`src/rtl/counter_pkg.sv`:
```
// Shared types and helpers for the up/down counter family.
package counter_pkg;

  typedef enum logic {CNT_WRAP, CNT_SAT} cnt_mode_t;

  function automatic longint unsigned clamp(input longint unsigned v,
                                            input longint unsigned lo,
                                            input longint unsigned hi);
    if (v < lo) return lo;
    if (v > hi) return hi;
    return v;
  endfunction

endpackage

```
`src/rtl/counter_updn_next.sv`:
```
// Combinational next-count and boundary calculator for counter_updn_mod.
module counter_updn_next
  import counter_pkg::*;
#(
  parameter int          WIDTH   = 8,
  parameter int unsigned MIN_VAL = 0,
  parameter int unsigned MAX_VAL = 2**WIDTH-1,
  parameter int unsigned STEP    = 1,
  parameter cnt_mode_t   MODE    = CNT_WRAP
) (
  input  logic [WIDTH-1:0] cnt,
  input  logic             dir,
  output logic [WIDTH-1:0] next_cnt,
  output logic             bnd
);

  localparam logic [WIDTH:0] MIN_X   = (WIDTH+1)'(MIN_VAL);
  localparam logic [WIDTH:0] MAX_X   = (WIDTH+1)'(MAX_VAL);
  localparam logic [WIDTH:0] STEP_X  = (WIDTH+1)'(STEP);
  localparam logic [WIDTH:0] RANGE_X = (WIDTH+1)'(MAX_VAL - MIN_VAL + 1);

  // One extra bit keeps the overshoot visible; the down path treats it as a sign bit.
  logic [WIDTH:0] sum;
  logic [WIDTH:0] diff;

  assign sum  = {1'b0, cnt} + STEP_X;
  assign diff = {1'b0, cnt} - STEP_X;

  always_comb begin
    next_cnt = cnt;
    bnd      = 1'b0;
    if (dir) begin
      if (sum <= MAX_X) begin
        next_cnt = sum[WIDTH-1:0];
      end else begin
        bnd      = 1'b1;
        next_cnt = (MODE == CNT_SAT) ? MAX_X[WIDTH-1:0] : WIDTH'(sum - RANGE_X);
      end
    end else begin
      if ($signed(diff) >= $signed(MIN_X)) begin
        next_cnt = diff[WIDTH-1:0];
      end else begin
        bnd      = 1'b1;
        next_cnt = (MODE == CNT_SAT) ? MIN_X[WIDTH-1:0] : WIDTH'(diff + RANGE_X);
      end
    end
  end

endmodule

```
`src/rtl/counter_updn_mod.sv`:
```
// Parametrised up/down counter with wrap or saturate boundaries, boundary pulse and sticky overflow.
// Define COUNTER_CHK_EN to compile in the built-in property checks.
module counter_updn_mod
  import counter_pkg::*;
#(
  parameter int          WIDTH   = 8,
  parameter int unsigned MIN_VAL = 0,
  parameter int unsigned MAX_VAL = 2**WIDTH-1,
  parameter int unsigned STEP    = 1,
  parameter cnt_mode_t   MODE    = CNT_WRAP
) (
  input  logic             clk,
  input  logic             rst,
  input  logic             clr,
  input  logic             load,
  input  logic [WIDTH-1:0] load_val,
  input  logic             en,
  input  logic             dir,
  output logic [WIDTH-1:0] cnt,
  output logic             at_max,
  output logic             at_min,
  output logic             bnd_p,
  output logic             ovf_sticky
);

  localparam logic [WIDTH-1:0] MIN_W = WIDTH'(MIN_VAL);
  localparam logic [WIDTH-1:0] MAX_W = WIDTH'(MAX_VAL);

  if (MIN_VAL >= MAX_VAL || STEP < 1 || STEP > MAX_VAL - MIN_VAL ||
      (64'(MAX_VAL) >> WIDTH) != 64'd0) begin : g_bad_params
    $fatal(1, "counter_updn_mod: illegal WIDTH/MIN_VAL/MAX_VAL/STEP combination");
  end

  logic [WIDTH-1:0] next_cnt;
  logic             bnd;

  counter_updn_next #(
    .WIDTH  (WIDTH),
    .MIN_VAL(MIN_VAL),
    .MAX_VAL(MAX_VAL),
    .STEP   (STEP),
    .MODE   (MODE)
  ) u_next (
    .cnt     (cnt),
    .dir     (dir),
    .next_cnt(next_cnt),
    .bnd     (bnd)
  );

  // Priority is clr > load > en; bnd_p only survives the edge that caused it.
  always_ff @(posedge clk or posedge rst) begin
    if (rst) begin
      cnt        <= MIN_W;
      bnd_p      <= 1'b0;
      ovf_sticky <= 1'b0;
    end else if (clr) begin
      cnt        <= MIN_W;
      bnd_p      <= 1'b0;
      ovf_sticky <= 1'b0;
    end else if (load) begin
      cnt   <= WIDTH'(clamp(64'(load_val), 64'(MIN_VAL), 64'(MAX_VAL)));
      bnd_p <= 1'b0;
    end else if (en) begin
      cnt   <= next_cnt;
      bnd_p <= bnd;
      if (bnd) ovf_sticky <= 1'b1;
    end else begin
      bnd_p <= 1'b0;
    end
  end

  assign at_max = (cnt == MAX_W);
  assign at_min = (cnt == MIN_W);

`ifdef COUNTER_CHK_EN
  logic step_up;
  logic step_dn;
  assign step_up = en && !clr && !load && dir;
  assign step_dn = en && !clr && !load && !dir;

  a_known: assert property (@(posedge clk) disable iff (rst) !$isunknown(cnt))
    else $display("counter_updn_mod: cnt unknown");
  a_range: assert property (@(posedge clk) disable iff (rst) cnt >= MIN_W && cnt <= MAX_W)
    else $display("counter_updn_mod: cnt out of range");
  a_up: assert property (@(posedge clk) disable iff (rst)
                         step_up ##1 !bnd_p |-> cnt == WIDTH'($past(cnt) + STEP))
    else $display("counter_updn_mod: bad up step");
  a_dn: assert property (@(posedge clk) disable iff (rst)
                         step_dn ##1 !bnd_p |-> cnt == WIDTH'($past(cnt) - STEP))
    else $display("counter_updn_mod: bad down step");
  // Wrap mode with a large STEP can legitimately overshoot on consecutive steps.
  a_bnd2: assert property (@(posedge clk) disable iff (rst)
                           (MODE == CNT_SAT) && bnd_p && $past(bnd_p) |->
                           $past((step_up && at_max) || (step_dn && at_min)))
    else $display("counter_updn_mod: bnd_p held outside a limit");
  a_ovf: assert property (@(posedge clk) disable iff (rst) $fell(ovf_sticky) |-> $past(clr))
    else $display("counter_updn_mod: ovf_sticky fell without clr");
`endif

endmodule

```
`config.mk`:
```
export PLATFORM = asap7
export DESIGN_NAME = counter_updn_mod
export DESIGN_NICKNAME = d
export VERILOG_FILES = /design/src/rtl/counter_pkg.sv /design/src/rtl/counter_updn_next.sv /design/src/rtl/counter_updn_mod.sv
export SDC_FILE = /design/constraint.sdc
export NUM_CORES = 1
export LEC_CHECK = 0
export BUFFER_PORTS_ARGS = -buffer_cell BUFx2_ASAP7_75t_R
export CORE_MARGIN = 0.5
export CORE_UTILIZATION = 45
export CORNER = WC
export CTS_CLUSTER_SIZE = 40
export DETAILED_ROUTE_END_ITERATION = 8
export PLACE_DENSITY_LB_ADDON = 0.15
export SYNTH_ARGS = -nofsm -noshare
export SYNTH_HDL_FRONTEND = slang
export SYNTH_SLANG_ARGS = --single-unit
```
`constraint.sdc`:
```
# times in ps, capacitances in fF
create_clock -name clk -period 350 [get_ports clk]
set_input_delay 35 -clock clk [delete_from_list [all_inputs] [get_ports clk]]
set_output_delay 35 -clock clk [all_outputs]
set_load 1 [all_outputs]
```
==> results_dict.tcl, run 1 <==
set metrics [dict create \
    grt_max_degree 13 \
    path_delay_family "flip-flops" \
    core-area_sq_um 27.4 \
    slew_headroom_pct 55.6 \
    cp_common_cell "BUFx3" \
    setup_viol 4 \
    internal-power_mw 0.0505 \
    cts_inserted_buffers 3 \
    synth_flop_cell "DFFASRHQNx1" \
    root_buffer "BUFx2" \
    critical_path_class "register to output pin" \
    skew_ps 5.30 \
    nNetsFinal 167 \
    pwr-share-clk_pct 31.3 \
    num_rows 19 \
    violations "setup timing" \
    period_needed_ps 362 \
    cts_sinks 10 \
    r2r_start "cnt[0]$_DFFE_PP0P_" \
    reg2reg_depth 5 \
    drt-initial-drc-count 26 \
    p_sw_mw 0.0262 \
    start_util_pct 48.3 \
    htreeDepth 1 \
    grt_util_all_layers_pct 9.11 \
    ioPinCount 26 \
    power_frac_comb_pct 39.2 \
    synth.largest_area_cell "DFFASRHQNx1" \
    power.density_nw_per_um2 4440 \
    finalCritPeriodShare_pct 104 \
    dp_hpwl_um 222 \
    rsz0062_at_grt "yes" \
    gp_congestion 0.500 \
    status "complete, but fails checks" \
    synth_seq_cells 10 \
    synthArstFlopShare_pct 100 \
    synth_area_leaders "DFFASRHQNx1 29%, NOR3x1 6.1%, AND2x2 5.9%" \
    crit_chain "AND4x2 > BUFx3 > AND2x2 > BUFx3" \
    area_growth_pct 30.7 \
    routed_wl_um 294 \
    grt_pass1_wl_um 479 \
    r2r-end "cnt[6]$_DFFE_PP0P_" \
    drc 0 \
    slowest_delay_ps 114 \
    drtPass1Iterations 2 \
    floorplan.die.height_um 6.43 \
    synth_warnings 1 \
    switching_share_pct 34.1 \
    setup_ws_ps -12.3 \
    cts.clk_slew.worst_paths_ps 34 \
    place_inst 178 \
    worstHoldPathType "input pin to asynchronous set/reset pin" \
    tritoncts "built" \
    crit_slowest_cell "DFFASRHQNx1" \
    clk_latency_ps 60 \
    seq_power_share_pct 29.4 \
    synth_sequential_area_ratio_pct 28.6 \
    cap_violations 0 \
    path_buf_inv 2 \
    dieArea_sq_um 41.3 \
    start_kind "register" \
    diodes 0 \
    r2r_setup_slack_ps -11 \
    finalHoldViolations 0 \
    portBuffers 25 \
    ys_types 30 \
    overflow 0 \
    crit_arrival_ps 327 \
    fmax_mhz 2760 \
    synth.top_cells.by_count "14 x INVx1, 10 x DFFASRHQNx1, 9 x AND2x2, 9 x OR3x1" \
    synth.top_cell.area_share_pct 28.6 \
    avgViaCountPerCell 6.24 \
    die_w_um 6.43 \
    crit_fanout 5 \
    syn-cell-area_sq_um 13.3 \
    drive_gt1_share_pct 48.0 \
    antenna_left 0 \
    vias 1185 \
    p_leak_nw 194 \
    end_kind "output pin" \
    dp_slack_ps -1.69 \
    worst_pin_slew_ps 142 \
    drv_slew 0 \
    first_global_vias 1121 \
    avgSynthCellArea_sq_um 0.125 \
    max-vdd-ir-drop_mv 2.44 \
    wl_per_cell_um 1.55 \
    cts_hold_buf 0 \
    required_ps 315 \
    clockBufferDepth 2 \
    syn_inst 106 \
    final_cells 190 \
    synth_most_common_cell "INVx1" \
]
-- how the worst max path moves through the flow --
stage	start	endpoint	slack (ps)	cells past startpoint
finish	cnt[0]$_DFFE_PP0P_	at_min	-12	4
global route	cnt[1]$_DFFE_PP0P_	cnt[4]$_DFFE_PP0P_	-18	5
CTS	cnt[0]$_DFFE_PP0P_	at_min	-10	4
detailed placement	cnt[0]$_DFFE_PP0P_	cnt[1]$_DFFE_PP0P_	-2	5
global placement	cnt[0]$_DFFE_PP0P_	cnt[1]$_DFFE_PP0P_	2	5
floorplan	cnt[0]$_DFFE_PP0P_	cnt[1]$_DFFE_PP0P_	11	6
-- worst register-to-register path, stage delays in order, from the launching register on --
cell and delay, ps:
DFFASRHQNx1 114, AND4x2 70, BUFx3 32, AND4x2 57, OA21x2 36, OR3x1 23
-- metrics by stage --
stage	util (%)	instance area [sq um]	power, mW	TNS (ps)	hold WS [ps]
after floorplan	-	13.6	0.0446	0	39.6
after global placement	59.1	16.2	0.0502	0	77.2
after detailed placement	59.1	16.2	0.0504	-1.69	78.2
after CTS	61.7	16.9	0.0754	-33.3	6.45
after global routing	63.2	17.3	0.0793	-68.5	6.46
final	63.2	17.3	0.0768	-40.1	3.81
-- placed cells by master, fill, tap and decap left out, drive strengths merged --
master	Yosys	routed
OA21	4	4
TIEHI	1	10
NOR3	5	5
BUF	9	46
OR4	1	1
OAI21	1	1
AND3	6	6
AO32	4	4
AO21	2	2
AO22	1	1
AND4	9	9
AND2	9	9
NOR2	3	3
OR2	1	1
INV	16	16
DFFASRHQN	10	10
AO221	2	2
OR5	1	1
XNOR2	2	2
NAND2	2	2
AND5	4	4
OR3	10	10
XOR2	1	1
OA211	2	2
-- routing by layer --
| metal | vias to the layer above | GRT usage, % | routed length [um] |
|---|---|---|---|
| M5 | 0 | 3.43 | 9 |
| M3 | 89 | 18.4 | 147 |
| M6 | 0 | 0 | 0 |
| M4 | 18 | 1.72 | 25 |
| M2 | 618 | 21.0 | 112 |
| M7 | - | 0 | 0 |
| M1 | 460 | - | - |
-- timing repair --
action,4_1_cts,5_1_grt
gates resized for setup,3,6
setup buffers,4,4
hold endpoints to repair,0,0
pin swaps,5,4
setup endpoints to repair,3,8
-- cell families after synthesis --
kind of cell    synth area share, %
flops                          28.6
other cells                   0.330
compound gates                 13.8
simple gates                   40.4
buf+inv                        13.3
xor+xnor                       3.63
-- area by class of cell --
class | count | area (sq um)
fillers | 177 | 10.1
multi-input cells | 70 | 7.67
flip-flops and latches | 10 | 3.79
repair buffers | 42 | 3.19
well taps | 38 | 1.11
inverters | 16 | 0.729
tie cells | 10 | 0.437
clock buffers | 4 | 0.394
-- flip-flops by register name, indices dropped and copies added (netlist names) --
register and flops:
ovf_sticky 1, bnd_p 1, cnt 8
-- power groups by stage --
stage,logic (mW),registers [mW],clock network (mW)
global route,0.0314,0.0228,0.0252
global placement,0.0271,0.0231,0
finish,0.0302,0.0226,0.0241
detailed placement,0.0272,0.0232,0
CTS,0.0288,0.0226,0.0240
floorplan,0.0222,0.0224,0
Power figures use the tool's default switching activity.
==> run 2, diff against run 1 <==
Settings changed: CTS_BUF_LIST from default to BUFx2_ASAP7_75t_R.
==> run 2 against run 1 <==
Compared with the run above:
- hold slack improved by 0.69 ps
- core utilization is 1.0 points higher
- wire length increased by 2.0%
- the run still ends with setup timing unresolved
- register-to-register slack about the same
==> results_dict.tcl, run 2 (same netlist as run 1, synthesis figures left out) <==
set metrics [dict create \
    status "complete, but fails checks" \
    violations "setup timing" \
    design_area_sq_um 17.6 \
    num-fill-cells 179 \
    drc 0 \
    cts.clk_slew.worst_paths_ps 33 \
    diodes 0 \
    grt_util_all_layers_pct 9.64 \
    placed_cell_area_sq_um 16.2 \
    clk_latency_ps 60 \
    fmax_mhz 2770 \
    dp_hpwl_um 222 \
    avgViaCountPerCell 6.09 \
    gp_congestion 0.500 \
    rsz0062_at_grt "yes" \
    p_leak_nw 197 \
    crit_chain "AND4x2 > BUFx2 > AND4x2 > OA21x2 > OR3x1" \
    grt_pass1_wl_um 502 \
    slew_headroom_pct 54.9 \
    end_kind "register" \
    cts_hold_buf 0 \
    setup_ws_ps -10.7 \
    vias 1176 \
    htreeDepth 1 \
    reg_top3 "cnt (8), bnd_p (1), ovf_sticky (1)" \
    start_kind "register" \
    worst_pin_slew_ps 144 \
    dieArea_sq_um 41.3 \
    power.density_nw_per_um2 4030 \
    area_growth_pct 32.8 \
    drt-initial-drc-count 18 \
    core-area_sq_um 27.4 \
    setup_viol 5 \
    skew_ps 3.78 \
    worstHoldPathType "input pin to asynchronous set/reset pin" \
    floorplan.die.height_um 6.43 \
    root_buffer "BUFx2" \
    utilization_pct 64.2 \
    crit_fanout 5 \
    layout_common_cells "39 x BUFx2, 14 x INVx1, 10 x DFFASRHQNx1, 10 x TIEHIx1" \
    nNetsFinal 170 \
    clockBufferDepth 2 \
    largest_reg_flops 8 \
    critical_path_class "register to register" \
    overflow 0 \
    tritoncts "built" \
    drive_gt1_share_pct 49.7 \
    slowest_delay_ps 114 \
    ioPinCount 26 \
    finalPower_mw 0.0709 \
    cts_sinks 10 \
    portBuffers 25 \
    dp_slack_ps -1.69 \
    top_register "cnt" \
    crit_arrival_ps 393 \
    routed_wl_um 300 \
    drv_slew 0 \
    multi_input_area_sq_um 7.84 \
    crit_slowest_cell "DFFASRHQNx1" \
    grt_max_degree 13 \
    cp_common_cell "AND4x2" \
    start_util_pct 48.3 \
    final_common_cell "BUFx2" \
    period_needed_ps 361 \
    regArea_sq_um 3.79 \
    antenna_left 0 \
    reg2reg_depth 5 \
    wl_per_cell_um 1.55 \
    cts_inserted_buffers 3 \
    num_rows 19 \
    drtPass1Iterations 4 \
    finalCritPeriodShare_pct 103 \
    die_w_um 6.43 \
    finalHoldViolations 0 \
    required_ps 383 \
    first_global_vias 1155 \
    max-vdd-ir-drop_mv 2.31 \
    cap_violations 0 \
]
[run 2: what timing repair did]
| action | CTS | global route |
|---|---|---|
| endpoints found under the setup margin | 3 | 8 |
| resized for setup | 6 | 2 |
| pin swaps | 5 | 5 |
| setup buffers | 9 | 2 |
[run 2: path summary, 6_finish.rpt]
path	from	slack (ps)	end
worst max-delay path	cnt[0]$_DFFE_PP0P_	-11	cnt[6]$_DFFE_PP0P_
worst min-delay path	rst	4	cnt[7]$_DFFE_PP0P_
worst max register to register	cnt[0]$_DFFE_PP0P_	-11	cnt[6]$_DFFE_PP0P_
worst min register to register	ovf_sticky$_DFFE_PP0P_	104	ovf_sticky$_DFFE_PP0P_
max in group asynchronous	rst	312	cnt[1]$_DFFE_PP0P_
min in group clk	load_val[4]	11	cnt[4]$_DFFE_PP0P_
[run 2: per-stage QoR]
step	hold WS [ps]	std cells	setup TNS (ps)
2_1_floorplan	39.6	115	0
3_3_place_gp	77.2	178	0
3_5_place_dp	78.2	178	-1.69
4_1_cts	4.74	191	-36.0
5_1_grt	5.63	193	-85.5
6_report	4.50	193	-38.1
[run 2: critical path: cells and delay by family (launching register included)]
family	cells	cell delay, ps
buffers and inverters	1	34
and+or+nand+nor	3	149
AOI/OAI and AO/OA	1	36
DFF	1	114
[run 2: where the power goes]
group          switching [mW]  total (mW)  leakage, nW  internal, mW
Combinational          0.0145      0.0311          173        0.0164
Clock                  0.0101      0.0175         3.54       0.00742
Sequential            0.00219      0.0223         20.4        0.0201
[run 2: layout make-up]
| type | count | share of cell area (%) |
|---|---|---|
| tie | 10 | 2.49 |
| tap | 38 | 6.30 |
| sequential | 10 | 21.5 |
| inverter | 16 | 4.14 |
| multi-input combinational | 70 | 44.6 |
| clock buffer | 3 | 1.24 |
| timing repair buffer | 45 | 19.4 |
| clock inverter | 1 | 0.331 |
[run 2: per-layer routing]
layer  vias to the layer above  GRT usage, %  wire (um)
M1                         466             -          -
M2                         595          21.7        108
M3                          95          19.8        155
M4                          20          1.72         27
M5                           0          3.75          9
M6                           0             0          0
M7                           -             0          0
==> run 3, diff against run 2 <==
Settings changed: CORE_MARGIN 0.5 to 2, GPL_ROUTABILITY_DRIVEN from default to 0.
==> run 3 against run 2 <==
Compared with the run above:
- clock power shrank 9.7%
- die area grew 120%
- hold slack lost 0.12 ps
- clock skew grew 0.25 ps
- wire length grew 8.0%
- critical endpoint unchanged
- fmax shrank 0.96%
- the flow still finishes with violations (setup timing)
- highest routed layer unchanged
- critical path depth is the same
- combinational power is essentially flat
==> results_dict.tcl, run 3 (same netlist as run 1, synthesis figures left out) <==
set metrics [dict create \
    first_global_vias 1059 \
    cts_hold_buf 0 \
    grt_pass1_wl_um 498 \
    power_frac_comb_pct 44.9 \
    slew_headroom_pct 57.9 \
    ioPinCount 26 \
    die_w_um 9.43 \
    layout_common_cells "33 x BUFx2, 14 x INVx1, 10 x DFFASRHQNx1, 10 x TIEHIx1, 9 x OR3x1" \
    core-area_sq_um 27.4 \
    cap_violations 0 \
    nNetsFinal 164 \
    pwr-share-clk_pct 22.6 \
    final_common_cell "BUFx2" \
    final_cells 186 \
    fmax_mhz 2750 \
    p_leak_nw 193 \
    drv_slew 0 \
    floorplan.die.height_um 9.43 \
    finalPower_mw 0.0698 \
    overflow 0 \
    dp_hpwl_um 260 \
    path_buf_inv 1 \
    cts_inserted_buffers 3 \
    crit_slowest_cell "DFFASRHQNx1" \
    skew_ps 4.03 \
    clockBufferDepth 2 \
    antenna_left 0 \
    wl_per_cell_um 1.74 \
    cts_sinks 10 \
    start_util_pct 48.3 \
    switching_share_pct 36.9 \
    p_sw_mw 0.0257 \
    routed_wl_um 324 \
    critical_path_class "register to register" \
    dieArea_sq_um 88.8 \
    worst_pin_slew_ps 135 \
    rsz0062_at_grt "yes" \
    avgViaCountPerCell 6.16 \
    portBuffers 25 \
    drive_gt1_share_pct 47.3 \
    cp_common_cell "AND4x2" \
    path_delay_family "simple AND/OR/NAND/NOR gates" \
    diodes 0 \
    crit_fanout 5 \
    grt_util_all_layers_pct 4.38 \
    start_kind "register" \
    vias 1145 \
    num_rows 19 \
    status "complete, but fails checks" \
    htreeDepth 1 \
    drtPass1Iterations 2 \
    top_register "cnt" \
    max-vdd-ir-drop_mv 1.93 \
    end_kind "register" \
    seq_power_share_pct 32.6 \
    finalHoldViolations 0 \
    finalCritPeriodShare_pct 104 \
    internal-power_mw 0.0439 \
    period_needed_ps 364 \
    area_growth_pct 29.9 \
    place_inst 177 \
    violations "setup timing" \
    tritoncts "built" \
    worstHoldPathType "input pin to asynchronous set/reset pin" \
    slowest_delay_ps 116 \
    crit_chain "AND4x2 > BUFx3 > AND4x2 > OA21x2 > OR3x1" \
    setup_ws_ps -14.2 \
    power.density_nw_per_um2 4050 \
    grt_max_degree 13 \
    reg_top3 "cnt (8), bnd_p (1), ovf_sticky (1)" \
    drc 0 \
    setup_viol 4 \
    root_buffer "BUFx2" \
    clk_latency_ps 58 \
    drt-initial-drc-count 18 \
    required_ps 379 \
    dp_slack_ps -1.33 \
    crit_arrival_ps 393 \
    largest_reg_flops 8 \
    cts.clk_slew.worst_paths_ps 31 \
]
[run 3: cell count changes in the layout (fill, tap and decap cells not counted)]
cell | before | now
AND2x2 | 9 | 8
AND2x4 | 0 | 1
AND3x1 | 5 | 4
AND3x4 | 0 | 1
AND5x1 | 2 | 3
AND5x2 | 2 | 1
BUFx2 | 39 | 33
BUFx3 | 9 | 7
BUFx6f | 0 | 2
INVx2 | 3 | 2
[run 3: worst register-to-register path, stage delays in order, from the launching register on]
cell and delay [ps]:
DFFASRHQNx1 116, AND4x2 71, BUFx3 32, AND4x2 58
OA21x2 36, OR3x1 22
[run 3: area by class of cell]
| class | count | area [sq um] |
|---|---|---|
| tie cells | 10 | 0.437 |
| flip-flops and latches | 10 | 3.79 |
| repair buffers | 39 | 3.09 |
| multi-input cells | 70 | 7.84 |
| fillers | 161 | 10.2 |
| clock buffers | 3 | 0.219 |
| inverters | 16 | 0.729 |
| well taps | 38 | 1.11 |
[run 3: per-stage QoR]
step                util, %  TNS [ps]  hold WS [ps]  cell area [sq um]
detailed placement     58.9     -1.33          76.2               16.1
global route           62.8     -63.4          8.44               17.2
CTS                    61.1     -41.6          6.55               16.8
finish                 62.8     -29.9          4.38               17.2
floorplan                 -         0          39.6               13.6
global placement       58.9         0          75.7               16.1
[run 3: repair_timing]
item	4_1_cts	5_1_grt
resized for setup	6	7
pin swaps	4	7
setup buffers	3	3
cloned	0	0
setup endpoints to repair	4	9
[run 3: power groups by stage]
stage | sequential [mW] | combinational (mW) | clock (mW)
2_1_floorplan | 0.0224 | 0.0222 | 0
3_3_place_gp | 0.0231 | 0.0272 | 0
3_5_place_dp | 0.0232 | 0.0274 | 0
4_1_cts | 0.0228 | 0.0293 | 0.0157
5_1_grt | 0.0229 | 0.0326 | 0.0163
6_report | 0.0227 | 0.0313 | 0.0158
[run 3: worst paths after layout]
path	end	cells past startpoint	slack, ps	startpoint
max	cnt[6]$_DFFE_PP0P_	5	-14	cnt[2]$_DFFE_PP0P_
max in group asynchronous	cnt[6]$_DFFE_PP0P_	2	313	rst
max reg2reg	cnt[6]$_DFFE_PP0P_	5	-14	cnt[2]$_DFFE_PP0P_
min reg2reg	ovf_sticky$_DFFE_PP0P_	2	106	ovf_sticky$_DFFE_PP0P_
min in group clk	cnt[2]$_DFFE_PP0P_	2	13	load_val[2]
min	cnt[4]$_DFFE_PP0P_	2	4	rst
[run 3: per-layer routing]
metal / up-vias / wire, um / GRT usage, % / share of wire [%]
M2: 608 / 112 / 8.28 / 35
M4: 17 / 27 / 1.24 / 8.3
M7: - / 0 / 0 / 0
M3: 67 / 164 / 9.27 / 51
M6: 0 / 0 / 0 / 0
M5: 0 / 19 / 2.37 / 5.9
M1: 453 / - / - / -
